$ cat src/rtl/bsg_wormhole_inject_arbiter.sv
// +-----------------------------------------------------------------------------+
// | bsg_wormhole_inject_arbiter: round-robin wormhole arbiter for one injection   |
// | link; the grant is locked per packet. Optional counter macro:                 |
// | BSG_WORMHOLE_INJECT_ARBITER_STATS_EN. Revision: 1.0                           |
// +-----------------------------------------------------------------------------+
`default_nettype none

module bsg_wormhole_inject_arbiter #(
  parameter int flit_width_p = 64,
  parameter int num_req_p    = 4,
  parameter int len_offset_p = 8,
  parameter int len_width_p  = 4
) (
  input  logic                              clk_i,
  input  logic                              reset_n_i,
  input  logic [num_req_p*flit_width_p-1:0] req_data_i,
  input  logic [num_req_p-1:0]              req_v_i,
  output logic [num_req_p-1:0]              req_ready_and_o,
  output logic [flit_width_p-1:0]           data_o,
  output logic                              v_o,
  input  logic                              ready_and_i,
  output logic [num_req_p-1:0]              grant_o,
  output logic                              busy_o,
  output logic [15:0]                       pkt_count_o
);

  localparam int                  ptr_w_lp    = (num_req_p > 1) ? $clog2(num_req_p) : 1;
  localparam logic [ptr_w_lp:0]   num_req_lp  = (ptr_w_lp+1)'(num_req_p);
  localparam logic [ptr_w_lp-1:0] last_req_lp = ptr_w_lp'(num_req_p - 1);

  typedef enum logic [0:0] {
    IDLE = 1'b0,
    BUSY = 1'b1
  } state_e;

  state_e                  state_r, state_n;
  logic [ptr_w_lp-1:0]     rr_ptr_r, rr_ptr_n;
  logic [ptr_w_lp-1:0]     owner_r, owner_n;
  logic [len_width_p-1:0]  remaining_r, remaining_n;

  logic [flit_width_p-1:0] flits [num_req_p];
  logic [ptr_w_lp-1:0]     winner;
  logic                    found;
  logic [ptr_w_lp:0]       cand;
  logic [ptr_w_lp-1:0]     sel;
  logic [ptr_w_lp-1:0]     next_ptr;
  logic [num_req_p-1:0]    grant_raw;
  logic [len_width_p-1:0]  hdr_len;
  logic                    xfer;
  logic                    last_body;

  for (genvar g = 0; g < num_req_p; g++) begin : g_unpack
    assign flits[g] = req_data_i[g*flit_width_p +: flit_width_p];
  end

  // Search upward from rr_ptr with wrap; the sum stays below 2*num_req_p.
  always_comb begin
    winner = rr_ptr_r;
    found  = 1'b0;
    cand   = '0;
    for (int i = 0; i < num_req_p; i++) begin
      cand = {1'b0, rr_ptr_r} + (ptr_w_lp+1)'(i);
      if (cand >= num_req_lp) cand = cand - num_req_lp;
      if (!found && req_v_i[cand[ptr_w_lp-1:0]]) begin
        found  = 1'b1;
        winner = cand[ptr_w_lp-1:0];
      end
    end
  end

  assign next_ptr = (winner == last_req_lp) ? '0 : winner + ptr_w_lp'(1);
  assign sel      = (state_r == BUSY) ? owner_r : winner;

  always_comb begin
    grant_raw = '0;
    if (state_r == BUSY) begin
      grant_raw = num_req_p'(1) << owner_r;
    end else if (found) begin
      grant_raw = num_req_p'(1) << winner;
    end
  end

  // Outputs are forced idle while reset is held, not just after the first edge.
  assign grant_o         = reset_n_i ? grant_raw : '0;
  assign data_o          = flits[sel];
  assign v_o             = req_v_i[sel] & (|grant_o);
  assign req_ready_and_o = {num_req_p{ready_and_i}} & grant_o;
  assign busy_o          = (state_r == BUSY);

  assign xfer      = v_o & ready_and_i;
  assign hdr_len   = data_o[len_offset_p +: len_width_p];
  assign last_body = (remaining_r == len_width_p'(1));

  always_ff @(posedge clk_i or negedge reset_n_i) begin
    if (!reset_n_i) begin
      state_r     <= IDLE;
      rr_ptr_r    <= '0;
      owner_r     <= '0;
      remaining_r <= '0;
    end else begin
      state_r     <= state_n;
      rr_ptr_r    <= rr_ptr_n;
      owner_r     <= owner_n;
      remaining_r <= remaining_n;
    end
  end

  always_comb begin
    state_n     = state_r;
    rr_ptr_n    = rr_ptr_r;
    owner_n     = owner_r;
    remaining_n = remaining_r;
    case (state_r)
      IDLE: begin
        if (xfer) begin
          rr_ptr_n = next_ptr;
          if (hdr_len != '0) begin
            state_n     = BUSY;
            owner_n     = winner;
            remaining_n = hdr_len;
          end
        end
      end
      BUSY: begin
        // A stalled owner only inserts bubbles; arbitration resumes after the tail.
        if (xfer) begin
          remaining_n = remaining_r - len_width_p'(1);
          if (last_body) state_n = IDLE;
        end
      end
      default: state_n = IDLE;
    endcase
  end

`ifdef BSG_WORMHOLE_INJECT_ARBITER_STATS_EN
  logic        pkt_done;
  logic [15:0] pkt_count_r;

  assign pkt_done = xfer & (((state_r == IDLE) && (hdr_len == '0)) ||
                            ((state_r == BUSY) && last_body));

  always_ff @(posedge clk_i or negedge reset_n_i) begin
    if (!reset_n_i) begin
      pkt_count_r <= 16'h0;
    end else if (pkt_done) begin
      pkt_count_r <= pkt_count_r + 16'd1;
    end
  end

  assign pkt_count_o = pkt_count_r;
`else
  assign pkt_count_o = 16'h0;
`endif

endmodule

`default_nettype wire
$ cat config.mk
export PLATFORM = asap7
export DESIGN_NAME = bsg_wormhole_inject_arbiter
export DESIGN_NICKNAME = d
export VERILOG_FILES = /design/src/rtl/bsg_wormhole_inject_arbiter.sv
export SDC_FILE = /design/constraint.sdc
export NUM_CORES = 1
export LEC_CHECK = 0
export BUFFER_PORTS_ARGS = -buffer_cell BUFx2_ASAP7_75t_R
export CELL_PAD_IN_SITES_DETAIL_PLACEMENT = 0
export CELL_PAD_IN_SITES_GLOBAL_PLACEMENT = 1
export CORE_ASPECT_RATIO = 2
export CORE_MARGIN = 1.2
export CORE_UTILIZATION = 26
export CORNER = BC
export CTS_CLUSTER_DIAMETER = 8
export DETAILED_ROUTE_END_ITERATION = 12
export GPL_ROUTABILITY_DRIVEN = 1
export PLACE_DENSITY = 0.87
export SKIP_CTS_REPAIR_TIMING = 1
export SLEW_MARGIN = 20
export SYNTH_ARGS = -nofsm -noshare
export SYNTH_HDL_FRONTEND = slang
export SYNTH_SLANG_ARGS = --single-unit
$ cat constraint.sdc
# times in ps, capacitances in fF
create_clock -name clk_i -period 240 [get_ports clk_i]
set_input_delay 24 -clock clk_i [delete_from_list [all_inputs] [get_ports clk_i]]
set_output_delay 24 -clock clk_i [all_outputs]
set_load 10 [all_outputs]
==> results.cfg, run 1 <==
[logic_synthesis]
synth_most_common_cell = AND3x1_ASAP7_75t_R
synth_top_area_share = 0.198
synthArstFlopShare = 1.00
ys.warnings.count = 1
synth_top_cells_by_area = AND3x1_ASAP7_75t_R 20%, AO221x1_ASAP7_75t_R 17%, AO21x1_ASAP7_75t_R 12%
yosys.cell_types.count = 33
synth_area_per_cell_um2 = 0.100
sequential_to_total_area_share_from_yosys_stat = 0.0619
netlist_area_um2 = 55.1
top_cell_types_by_occurrence_after_synthesis = 125 x AND3x1_ASAP7_75t_R, 82 x BUFx2_ASAP7_75t_R, 77 x AO21x1_ASAP7_75t_R
ys_seq_elements = 9
synth-main-ff-cell = DFFASRHQNx1_ASAP7_75t_R
synth.largest_area_cell = AND3x1_ASAP7_75t_R
synthCells = 550

[clock_network]
cts-htree-levels = 1
clk_root_buffer_cell = BUFx4_ASAP7_75t_R
tritoncts_buffer_count = 3
cts_tree = done
clk-insertion-delay-late_ps = 37
cts-root-to-sink-buffers = 2
clk_transition_reported_paths_ps = 13
tritoncts_num_sinks = 9

[floorplanning]
initial_utilization = 0.267
die_h_um = 23.0
placeableCoreArea_um2 = 207
i_o_pins = 353
overall_die_area_um2 = 292
die_width_um = 12.7
core.rowCount = 75

[critical_path]
cp_cell_sequence = INVx3, AO221x1, AO221x2, NAND2x2, BUFx6f, BUFx6f, AO221x1, OA21x2, BUFx3
worst-r2r-cell-count = 12
critPathArrivalTime_ps = 277
critical_path_peak_fanout = 15
critPathCaptureType = output port
critical-path-slowest-cell = DFFASRHQNx1_ASAP7_75t_R
worst_path_largest_cell_delay_ps = 55
setup.reg_to_reg.worst_slack_ps = -51
worstReg2RegStart = rr_ptr_r[1]$_DFFE_PN0P_
crit_type = reg -> out
reg2reg_to = remaining_r[1]$_DFFE_PN0P_
required_ps = 216
timing.critical_path.max_delay_family = compound AO/OA/AOI/OAI gates
cp_num_buf_inv = 4
worstSetupStartpointType = register

[final_layout]
nFillCells = 1074
final_core_utilization = 0.471
number_of_nets_in_the_layout = 1195
diodes_inserted = 0
drive_gt1_frac = 0.599
multi_input_gate_area_in_the_final_layout_um2 = 44.0
area.growth.synth_to_final_pct = 76.5
regArea_um2 = 3.41

[min_path]
worst_hold_path_type = in -> async

[detailed_routing]
antenna_left = 0
wl_per_cell_um = 2.46
detailedRoute.firstIterationViolations = 273
vias_per_cell = 6.90
postRouteWirelength_um = 2660
detail_route.drc_violations = 0
drt_pre_antenna_iters = 4
route.vias.total = 7459

[sta]
worst_clock_skew_ps = 2.01
hold_violations = 0
final-max-slew-violation-count = 0
final_period_minus_worst_setup_slack_ps = 301
setup_viol_count_final = 82
worst-slew-pin-transition_ps = 66.4
min_hold_slack_ps = 4.85
maxSlewHeadroom = 0.792
post-route-worst-setup-slack_ps = -61.5
fmax_mhz = 3320
min_period_over_period = 1.26
rsz0062_at_grt = yes

[global_route]
grt_pass1_vias = 6930
groute.usage.overall = 0.0987
global_route_wire_length_before_repair_um = 3740
maximum_number_of_pins_on_one_net_before_global_route_repair = 43
grt.overflow.total = 0

[job]
maxCapViolations = 0

[pwr]
powerDensity_nw_per_um2 = 5670
total_power_uw = 552
power_leakage_nw = 74.2
vdd.ir_drop.worst_v = 0.00174

[placement]
io_buffers = 336
globalplace.congestion = 0.565
dp_hpwl_um = 2140

[status]
result_of_the_run = finished, violations left
violations = setup timing
==> power by group <==
group	switching, mW	internal, mW
Clock	0.0245	0.0576
Sequential	0.00430	0.0488
Combinational	0.194	0.223
Total	0.223	0.329
==> metrics by stage <==
step / TNS (ps) / cell area (µm²) / setup slack, ps / cells
finish: -4340 / 97.3 / -61.5 / 1081
global route: -4902 / 97.3 / -71.1 / 1081
CTS: -4924 / 88.3 / -72.5 / 1059
detailed placement: -2062 / 87.8 / -37.4 / 1055
global placement: -1899 / 87.8 / -34.8 / 1055
floorplan: -1426 / 56.5 / -25.9 / 573
==> worst max path at each step <==
stage                            start                          to  slack [ps]  cells past startpoint
5_1_grt        rr_ptr_r[1]$_DFFE_PN0P_                  data_o[29]         -71                      7
4_1_cts        rr_ptr_r[1]$_DFFE_PN0P_                  data_o[34]         -72                      9
6_report       rr_ptr_r[1]$_DFFE_PN0P_                  data_o[29]         -61                      9
2_1_floorplan  rr_ptr_r[1]$_DFFE_PN0P_      owner_r[0]$_DFFE_PN0P_         -26                     11
3_5_place_dp   rr_ptr_r[1]$_DFFE_PN0P_  remaining_r[1]$_DFFE_PN0P_         -37                     11
3_3_place_gp   rr_ptr_r[1]$_DFFE_PN0P_  remaining_r[1]$_DFFE_PN0P_         -35                     11
==> cell usage in the layout, fill, tap and decap left out, types with 4 or more instances in the layout <==
| cell type | synthesis | layout |
|---|---|---|
| AND4x1_ASAP7_75t_R | 4 | 4 |
| BUFx4f_ASAP7_75t_R | 1 | 23 |
| AND5x1_ASAP7_75t_R | 4 | 4 |
| OR4x1_ASAP7_75t_R | 4 | 4 |
| DFFASRHQNx1_ASAP7_75t_R | 9 | 9 |
| OR2x2_ASAP7_75t_R | 4 | 4 |
| AOI22x1_ASAP7_75t_R | 6 | 6 |
| NOR2x1_ASAP7_75t_R | 5 | 4 |
| BUFx6f_ASAP7_75t_R | 3 | 72 |
| BUFx3_ASAP7_75t_R | 3 | 67 |
| AND2x2_ASAP7_75t_R | 14 | 12 |
| INVx1_ASAP7_75t_R | 23 | 22 |
| NAND2x1_ASAP7_75t_R | 11 | 8 |
| AO221x1_ASAP7_75t_R | 65 | 63 |
| OR3x1_ASAP7_75t_R | 5 | 5 |
| OA21x2_ASAP7_75t_R | 66 | 67 |
| OA211x2_ASAP7_75t_R | 9 | 9 |
| BUFx12f_ASAP7_75t_R | 0 | 15 |
| AO21x1_ASAP7_75t_R | 77 | 77 |
| BUFx2_ASAP7_75t_R | 82 | 264 |
| INVx3_ASAP7_75t_R | 0 | 4 |
| TIELOx1_ASAP7_75t_R | 1 | 16 |
| AOI21x1_ASAP7_75t_R | 7 | 7 |
| AO22x2_ASAP7_75t_R | 2 | 4 |
| AND3x1_ASAP7_75t_R | 125 | 125 |
| TIEHIx1_ASAP7_75t_R | 1 | 9 |
==> logic make-up after synthesis <==
group,after synthesis,synth area share
flops,9,0.0619
buf+inv,117,0.147
other cells,2,0.00159
xor+xnor,1,0.00291
compound gates,242,0.495
simple gates,179,0.292
==> state kept, by name (all words and copies together) (netlist names) <==
signal and flops:
owner_r 2, busy_o 1, rr_ptr_r 2, remaining_r 4
==> final cells by class <==
cell class / count / share of cell area
clock buffers: 4 / 0.00555
inverters: 28 / 0.0144
multi-input cells: 423 / 0.453
flip-flops and latches: 9 / 0.0351
well taps: 150 / 0.0450
tie cells: 25 / 0.0112
repair buffers: 442 / 0.436
==> per-layer routing <==
metal / wire (µm) / up-vias / track usage
M1: - / 2834 / -
M2: 788 / 3665 / 0.188
M3: 1250 / 760 / 0.196
M4: 347 / 200 / 0.0353
M5: 280 / 0 / 0.0635
M6: 0 / 0 / 0
M7: 0 / - / 0
No activity file was read; power rests on OpenSTA's default activity.
==> inputs of run 2 (changes only) <==
--- a/config.mk
+++ b/config.mk
@@ -21,3 +21,4 @@
 export SYNTH_ARGS = -nofsm -noshare
 export SYNTH_HDL_FRONTEND = slang
 export SYNTH_SLANG_ARGS = --single-unit
+export TNS_END_PERCENT = 5
==> run 2 against run 1 <==
  * The flow still finishes with violations (setup timing)
  * Largest cell class unchanged
  * Worst setup slack got worse by 11 ps
  * Global-route usage increased by 0.11 points
  * Fmax decreased by 3.4%
  * Clock power decreased by 31%
  * Die area unchanged
  * Clock skew decreased by 0.90 ps
  * Utilization decreased by 2.3 points
  * Count of clock-buffer cells in the layout unchanged
  * Sequential cell count unchanged
==> results.cfg, run 2 (same netlist as run 1, synthesis figures left out) <==
[global_route]
grt_pass1_vias = 6859
maximum_number_of_pins_on_one_net_before_global_route_repair = 49
global_route_wire_length_before_repair_um = 3760
grt.overflow.total = 0
groute.usage.overall = 0.0998

[pwr]
power.switching_fraction = 0.423
powerDensity_nw_per_um2 = 5550
power_leakage_nw = 66.0
vdd.ir_drop.worst_v = 0.00164
total_power_uw = 514
p_sw_uw = 217
power_frac_comb = 0.786
power.internal_uw = 297
pwr-share-seq = 0.104
power.share.clock = 0.110

[detailed_routing]
vias_per_cell = 6.89
drt_pre_antenna_iters = 4
route.vias.total = 7362
postRouteWirelength_um = 2640
detailedRoute.firstIterationViolations = 283
detail_route.drc_violations = 0
antenna_left = 0
wl_per_cell_um = 2.47

[sta]
rsz0062_at_grt = yes
hold_violations = 0
setup_viol_count_final = 82
min_hold_slack_ps = 9.77
min_period_over_period = 1.30
final_period_minus_worst_setup_slack_ps = 312
worst_clock_skew_ps = 1.11
total_negative_slack_ps = -4884
post-route-worst-setup-slack_ps = -72.1
final-max-slew-violation-count = 0
maxSlewHeadroom = 0.693
worst-slew-pin-transition_ps = 98.1
fmax_mhz = 3200

[final_layout]
reg_with_most_ffs = remaining_r
nFillCells = 1146
drive_gt1_frac = 0.592
area.growth.synth_to_final_pct = 68.0
reg.largest.list = remaining_r: 4 flops, owner_r: 2 flops, rr_ptr_r: 2 flops
number_of_nets_in_the_layout = 1183
regArea_um2 = 3.41
diodes_inserted = 0
layout_commonest_cell = BUFx2_ASAP7_75t_R
multi_input_gate_area_in_the_final_layout_um2 = 43.8
mostFrequentLayoutCells = 278 x BUFx2_ASAP7_75t_R, 125 x AND3x1_ASAP7_75t_R, 85 x BUFx3_ASAP7_75t_R
largest_register_ff_count = 4

[critical_path]
timing.critical_path.from = rr_ptr_r[1]$_DFFE_PN0P_
worstSetupStartpointType = register
worstReg2RegStart = rr_ptr_r[1]$_DFFE_PN0P_
cp_num_buf_inv = 4
setup.reg_to_reg.worst_slack_ps = -50
critical-path-slowest-cell = DFFASRHQNx1_ASAP7_75t_R
crit_type = reg -> out
worst-r2r-cell-count = 11
most_frequent_cp_cell = AO221x1_ASAP7_75t_R
required_ps = 216
reg2reg_to = remaining_r[1]$_DFFE_PN0P_
cp_cell_sequence = INVx3, AO221x1, AO221x2, NAND2x2, BUFx6f, BUFx12f, AO221x1, OA21x2, BUFx4f
critPathArrivalTime_ps = 288
worst_path_largest_cell_delay_ps = 55
critical_path_peak_fanout = 29
timing.critical_path.max_delay_family = compound AO/OA/AOI/OAI gates
critical_path_depth = 9
critPathCaptureType = output port

[clock_network]
cts-root-to-sink-buffers = 2
tritoncts_num_sinks = 9
cts_tree = done
cts-htree-levels = 1
clk_root_buffer_cell = BUFx4_ASAP7_75t_R
clk_transition_reported_paths_ps = 11
tritoncts_buffer_count = 3
clk-insertion-delay-late_ps = 36

[status]
violations = setup timing
result_of_the_run = finished, violations left

[min_path]
worst_hold_path_type = in -> async

[floorplanning]
i_o_pins = 353
core.rowCount = 75
die_h_um = 23.0
initial_utilization = 0.267
die_width_um = 12.7
overall_die_area_um2 = 292
placeableCoreArea_um2 = 207

[placement]
dp_hpwl_um = 2160
io_buffers = 336
globalplace.congestion = 0.594

[job]
maxCapViolations = 0
[run 2: cell types whose count changed in the layout (fill, tap and decap cells not counted), sizes merged]
cell,previous run,this run
BUF,446,434
NAND2,11,12
OA21,67,66
[run 2: how the worst max path moves through the flow]
stage / end / slack, ps
after floorplan: owner_r[0]$_DFFE_PN0P_ / -26
after global placement: remaining_r[1]$_DFFE_PN0P_ / -34
after detailed placement: remaining_r[1]$_DFFE_PN0P_ / -36
after CTS: data_o[29] / -72
after global routing: data_o[34] / -79
final: data_o[42] / -72
[run 2: power by group through the flow]
stage          Clock (mW)  Combinational [mW]  Sequential [mW]
2_1_floorplan           0               0.240           0.0535
3_3_place_gp            0               0.379           0.0542
5_1_grt            0.0606               0.416           0.0536
6_report           0.0567               0.404           0.0533
3_5_place_dp            0               0.381           0.0542
4_1_cts            0.0585               0.381           0.0532
[run 2: area by class of cell]
| cell class | count | share of cell area |
|---|---|---|
| flip-flops and latches | 9 | 0.0369 |
| clock buffers | 4 | 0.00409 |
| tie cells | 25 | 0.0118 |
| multi-input cells | 423 | 0.474 |
| well taps | 150 | 0.0472 |
| repair buffers | 430 | 0.411 |
| inverters | 28 | 0.0151 |
[run 2: per-stage QoR]
stage               instance area (µm²)  std cells  utilization  setup WS, ps
global route                       92.6       1069        0.448         -78.6
floorplan                          56.4        573            -         -25.9
finish                             92.6       1069        0.448         -72.1
global placement                   86.7       1049        0.419         -34.0
CTS                                87.0       1053        0.421         -72.5
detailed placement                 86.7       1049        0.419         -35.9
[run 2: worst reg2reg max path, stage delays in order, from the launching register on]
cell                     delay, ps
DFFASRHQNx1_ASAP7_75t_R         55
INVx3_ASAP7_75t_R                8
AO221x1_ASAP7_75t_R             26
AO221x2_ASAP7_75t_R             39
BUFx2_ASAP7_75t_R               24
BUFx3_ASAP7_75t_R               15
AOI22x1_ASAP7_75t_R              9
AO22x2_ASAP7_75t_R              22
INVx3_ASAP7_75t_R                7
OR5x1_ASAP7_75t_R               38
AO21x1_ASAP7_75t_R              20
NAND3x1_ASAP7_75t_R             12
[run 2: layer usage]
layer	vias to the layer above	GRT usage	wire length (µm)
M7	-	0	0
M6	0	0	0
M5	0	0.0673	301
M4	216	0.0366	347
M3	691	0.192	1210
M2	3646	0.195	776
M1	2809	-	-
==> inputs of run 3 (changes only) <==
--- a/config.mk
+++ b/config.mk
@@ -8,7 +8,6 @@
 export BUFFER_PORTS_ARGS = -buffer_cell BUFx2_ASAP7_75t_R
 export CELL_PAD_IN_SITES_DETAIL_PLACEMENT = 0
 export CELL_PAD_IN_SITES_GLOBAL_PLACEMENT = 1
-export CORE_ASPECT_RATIO = 2
 export CORE_MARGIN = 1.2
 export CORE_UTILIZATION = 26
 export CORNER = BC
==> run 3 against run 2 <==
  * The flow still finishes with violations (setup timing)
  * Sequential share of layout area decreased by 0.11 points
  * Design area rose by 3.0%
  * Sequential power about the same
  * Worst setup slack improved by 7.5 ps
  * Clock power increased by 44%
  * Combinational power increased by 4%
  * Global-route usage is 0.60 points lower
  * Register-to-register slack lost 8 ps
  * Largest cell class unchanged
  * Highest routed layer unchanged
==> results.cfg, run 3 (same netlist as run 1, synthesis figures left out) <==
[status]
result_of_the_run = finished, violations left
violations = setup timing

[final_layout]
drive_gt1_frac = 0.594
area.growth.synth_to_final_pct = 73.0
number_of_nets_in_the_layout = 1189
diodes_inserted = 0
reg.largest.list = remaining_r: 4 flops, owner_r: 2 flops, rr_ptr_r: 2 flops
largest_register_ff_count = 4
mostFrequentLayoutCells = 264 x BUFx2_ASAP7_75t_R, 125 x AND3x1_ASAP7_75t_R, 92 x BUFx6f_ASAP7_75t_R
layout_commonest_cell = BUFx2_ASAP7_75t_R
final_core_utilization = 0.460
reg_with_most_ffs = remaining_r

[sta]
maxSlewHeadroom = 0.838
min_period_over_period = 1.27
min_hold_slack_ps = 3.00
hold_violations = 0
final_period_minus_worst_setup_slack_ps = 305
rsz0062_at_grt = yes
worst-slew-pin-transition_ps = 51.9
final-max-slew-violation-count = 0
setup_viol_count_final = 82
fmax_mhz = 3280
worst_clock_skew_ps = 1.24
post-route-worst-setup-slack_ps = -64.6
total_negative_slack_ps = -4564

[clock_network]
cts-htree-levels = 1
clk_transition_reported_paths_ps = 11
tritoncts_buffer_count = 3
cts_tree = done
clk_root_buffer_cell = BUFx4_ASAP7_75t_R
tritoncts_num_sinks = 9
cts-root-to-sink-buffers = 2
clk-insertion-delay-late_ps = 36

[critical_path]
crit_type = reg -> out
worstSetupStartpointType = register
worst_path_largest_cell_delay_ps = 59
timing.critical_path.max_delay_family = compound AO/OA/AOI/OAI gates
cp_cell_sequence = AO221x1, AO221x2, BUFx6f, NAND2x2, BUFx6f, BUFx12f, AO221x1, OA21x2, BUFx6f
required_ps = 216
critPathCaptureType = output port
most_frequent_cp_cell = BUFx6f_ASAP7_75t_R
cp_num_buf_inv = 4
critical_path_peak_fanout = 11
critical-path-slowest-cell = DFFASRHQNx1_ASAP7_75t_R
critPathArrivalTime_ps = 281

[pwr]
power.internal_uw = 333
pwr-share-seq = 0.095
power.share.clock = 0.147
powerDensity_nw_per_um2 = 5840
vdd.ir_drop.worst_v = 0.00225
power_leakage_nw = 72.9
power_frac_comb = 0.758
p_sw_uw = 224
power.switching_fraction = 0.402
total_power_uw = 557

[global_route]
global_route_wire_length_before_repair_um = 3480
groute.usage.overall = 0.0938
grt_pass1_vias = 6743
grt.overflow.total = 0
maximum_number_of_pins_on_one_net_before_global_route_repair = 36

[detailed_routing]
detail_route.drc_violations = 0
postRouteWirelength_um = 2530
detailedRoute.firstIterationViolations = 274
route.vias.total = 7449
antenna_left = 0
vias_per_cell = 7.23
drt_pre_antenna_iters = 6
wl_per_cell_um = 2.45

[placement]
dp_hpwl_um = 2050
io_buffers = 336
globalplace.congestion = 0.596

[floorplanning]
overall_die_area_um2 = 288
i_o_pins = 353
die_h_um = 17.0
placeableCoreArea_um2 = 207
initial_utilization = 0.266
die_width_um = 17.0
core.rowCount = 53

[min_path]
worst_hold_path_type = in -> async

[job]
maxCapViolations = 0
[run 3: power by group through the flow]
| stage | logic (mW) | registers (mW) | clock network, mW |
|---|---|---|---|
| after global routing | 0.434 | 0.0535 | 0.0836 |
| final | 0.422 | 0.0531 | 0.0817 |
| after floorplan | 0.240 | 0.0535 | 0 |
| after global placement | 0.378 | 0.0541 | 0 |
| after CTS | 0.381 | 0.0531 | 0.0820 |
| after detailed placement | 0.379 | 0.0541 | 0 |
[run 3: layout make-up]
type,count,area [µm²]
fillers,1104,112
multi-input cells,422,43.8
repair buffers,437,42.0
flip-flops and latches,9,3.41
well taps,106,3.09
inverters,28,1.40
tie cells,25,1.09
clock buffers,4,0.539
[run 3: layer usage]
metal	up-vias	GRT usage	wire, µm
M6	0	0	0
M2	3694	0.214	833
M1	2820	-	-
M3	692	0.157	1030
M5	0	0.0614	286
M7	-	0	0
M4	243	0.0326	380
[run 3: metrics by stage]
stage	setup WS, ps	cells	instance area (µm²)
finish	-64.6	1031	95.4
global route	-71.4	1031	95.4
CTS	-76.7	1021	87.6
detailed placement	-37.7	1017	87.1
global placement	-36.1	1017	87.1
floorplan	-25.9	573	56.4
[run 3: worst paths after layout]
path,slack [ps],to,cells past startpoint,startpoint
max reg2reg,-58,remaining_r[1]$_DFFE_PN0P_,11,rr_ptr_r[1]$_DFFE_PN0P_
max in group asynchronous,225,remaining_r[1]$_DFFE_PN0P_,2,reset_n_i
min,3,rr_ptr_r[0]$_DFFE_PN0P_,2,reset_n_i
min reg2reg,53,owner_r[1]$_DFFE_PN0P_,2,owner_r[1]$_DFFE_PN0P_
min in group clk_i,53,owner_r[1]$_DFFE_PN0P_,2,owner_r[1]$_DFFE_PN0P_
max,-65,data_o[53],9,rr_ptr_r[1]$_DFFE_PN0P_
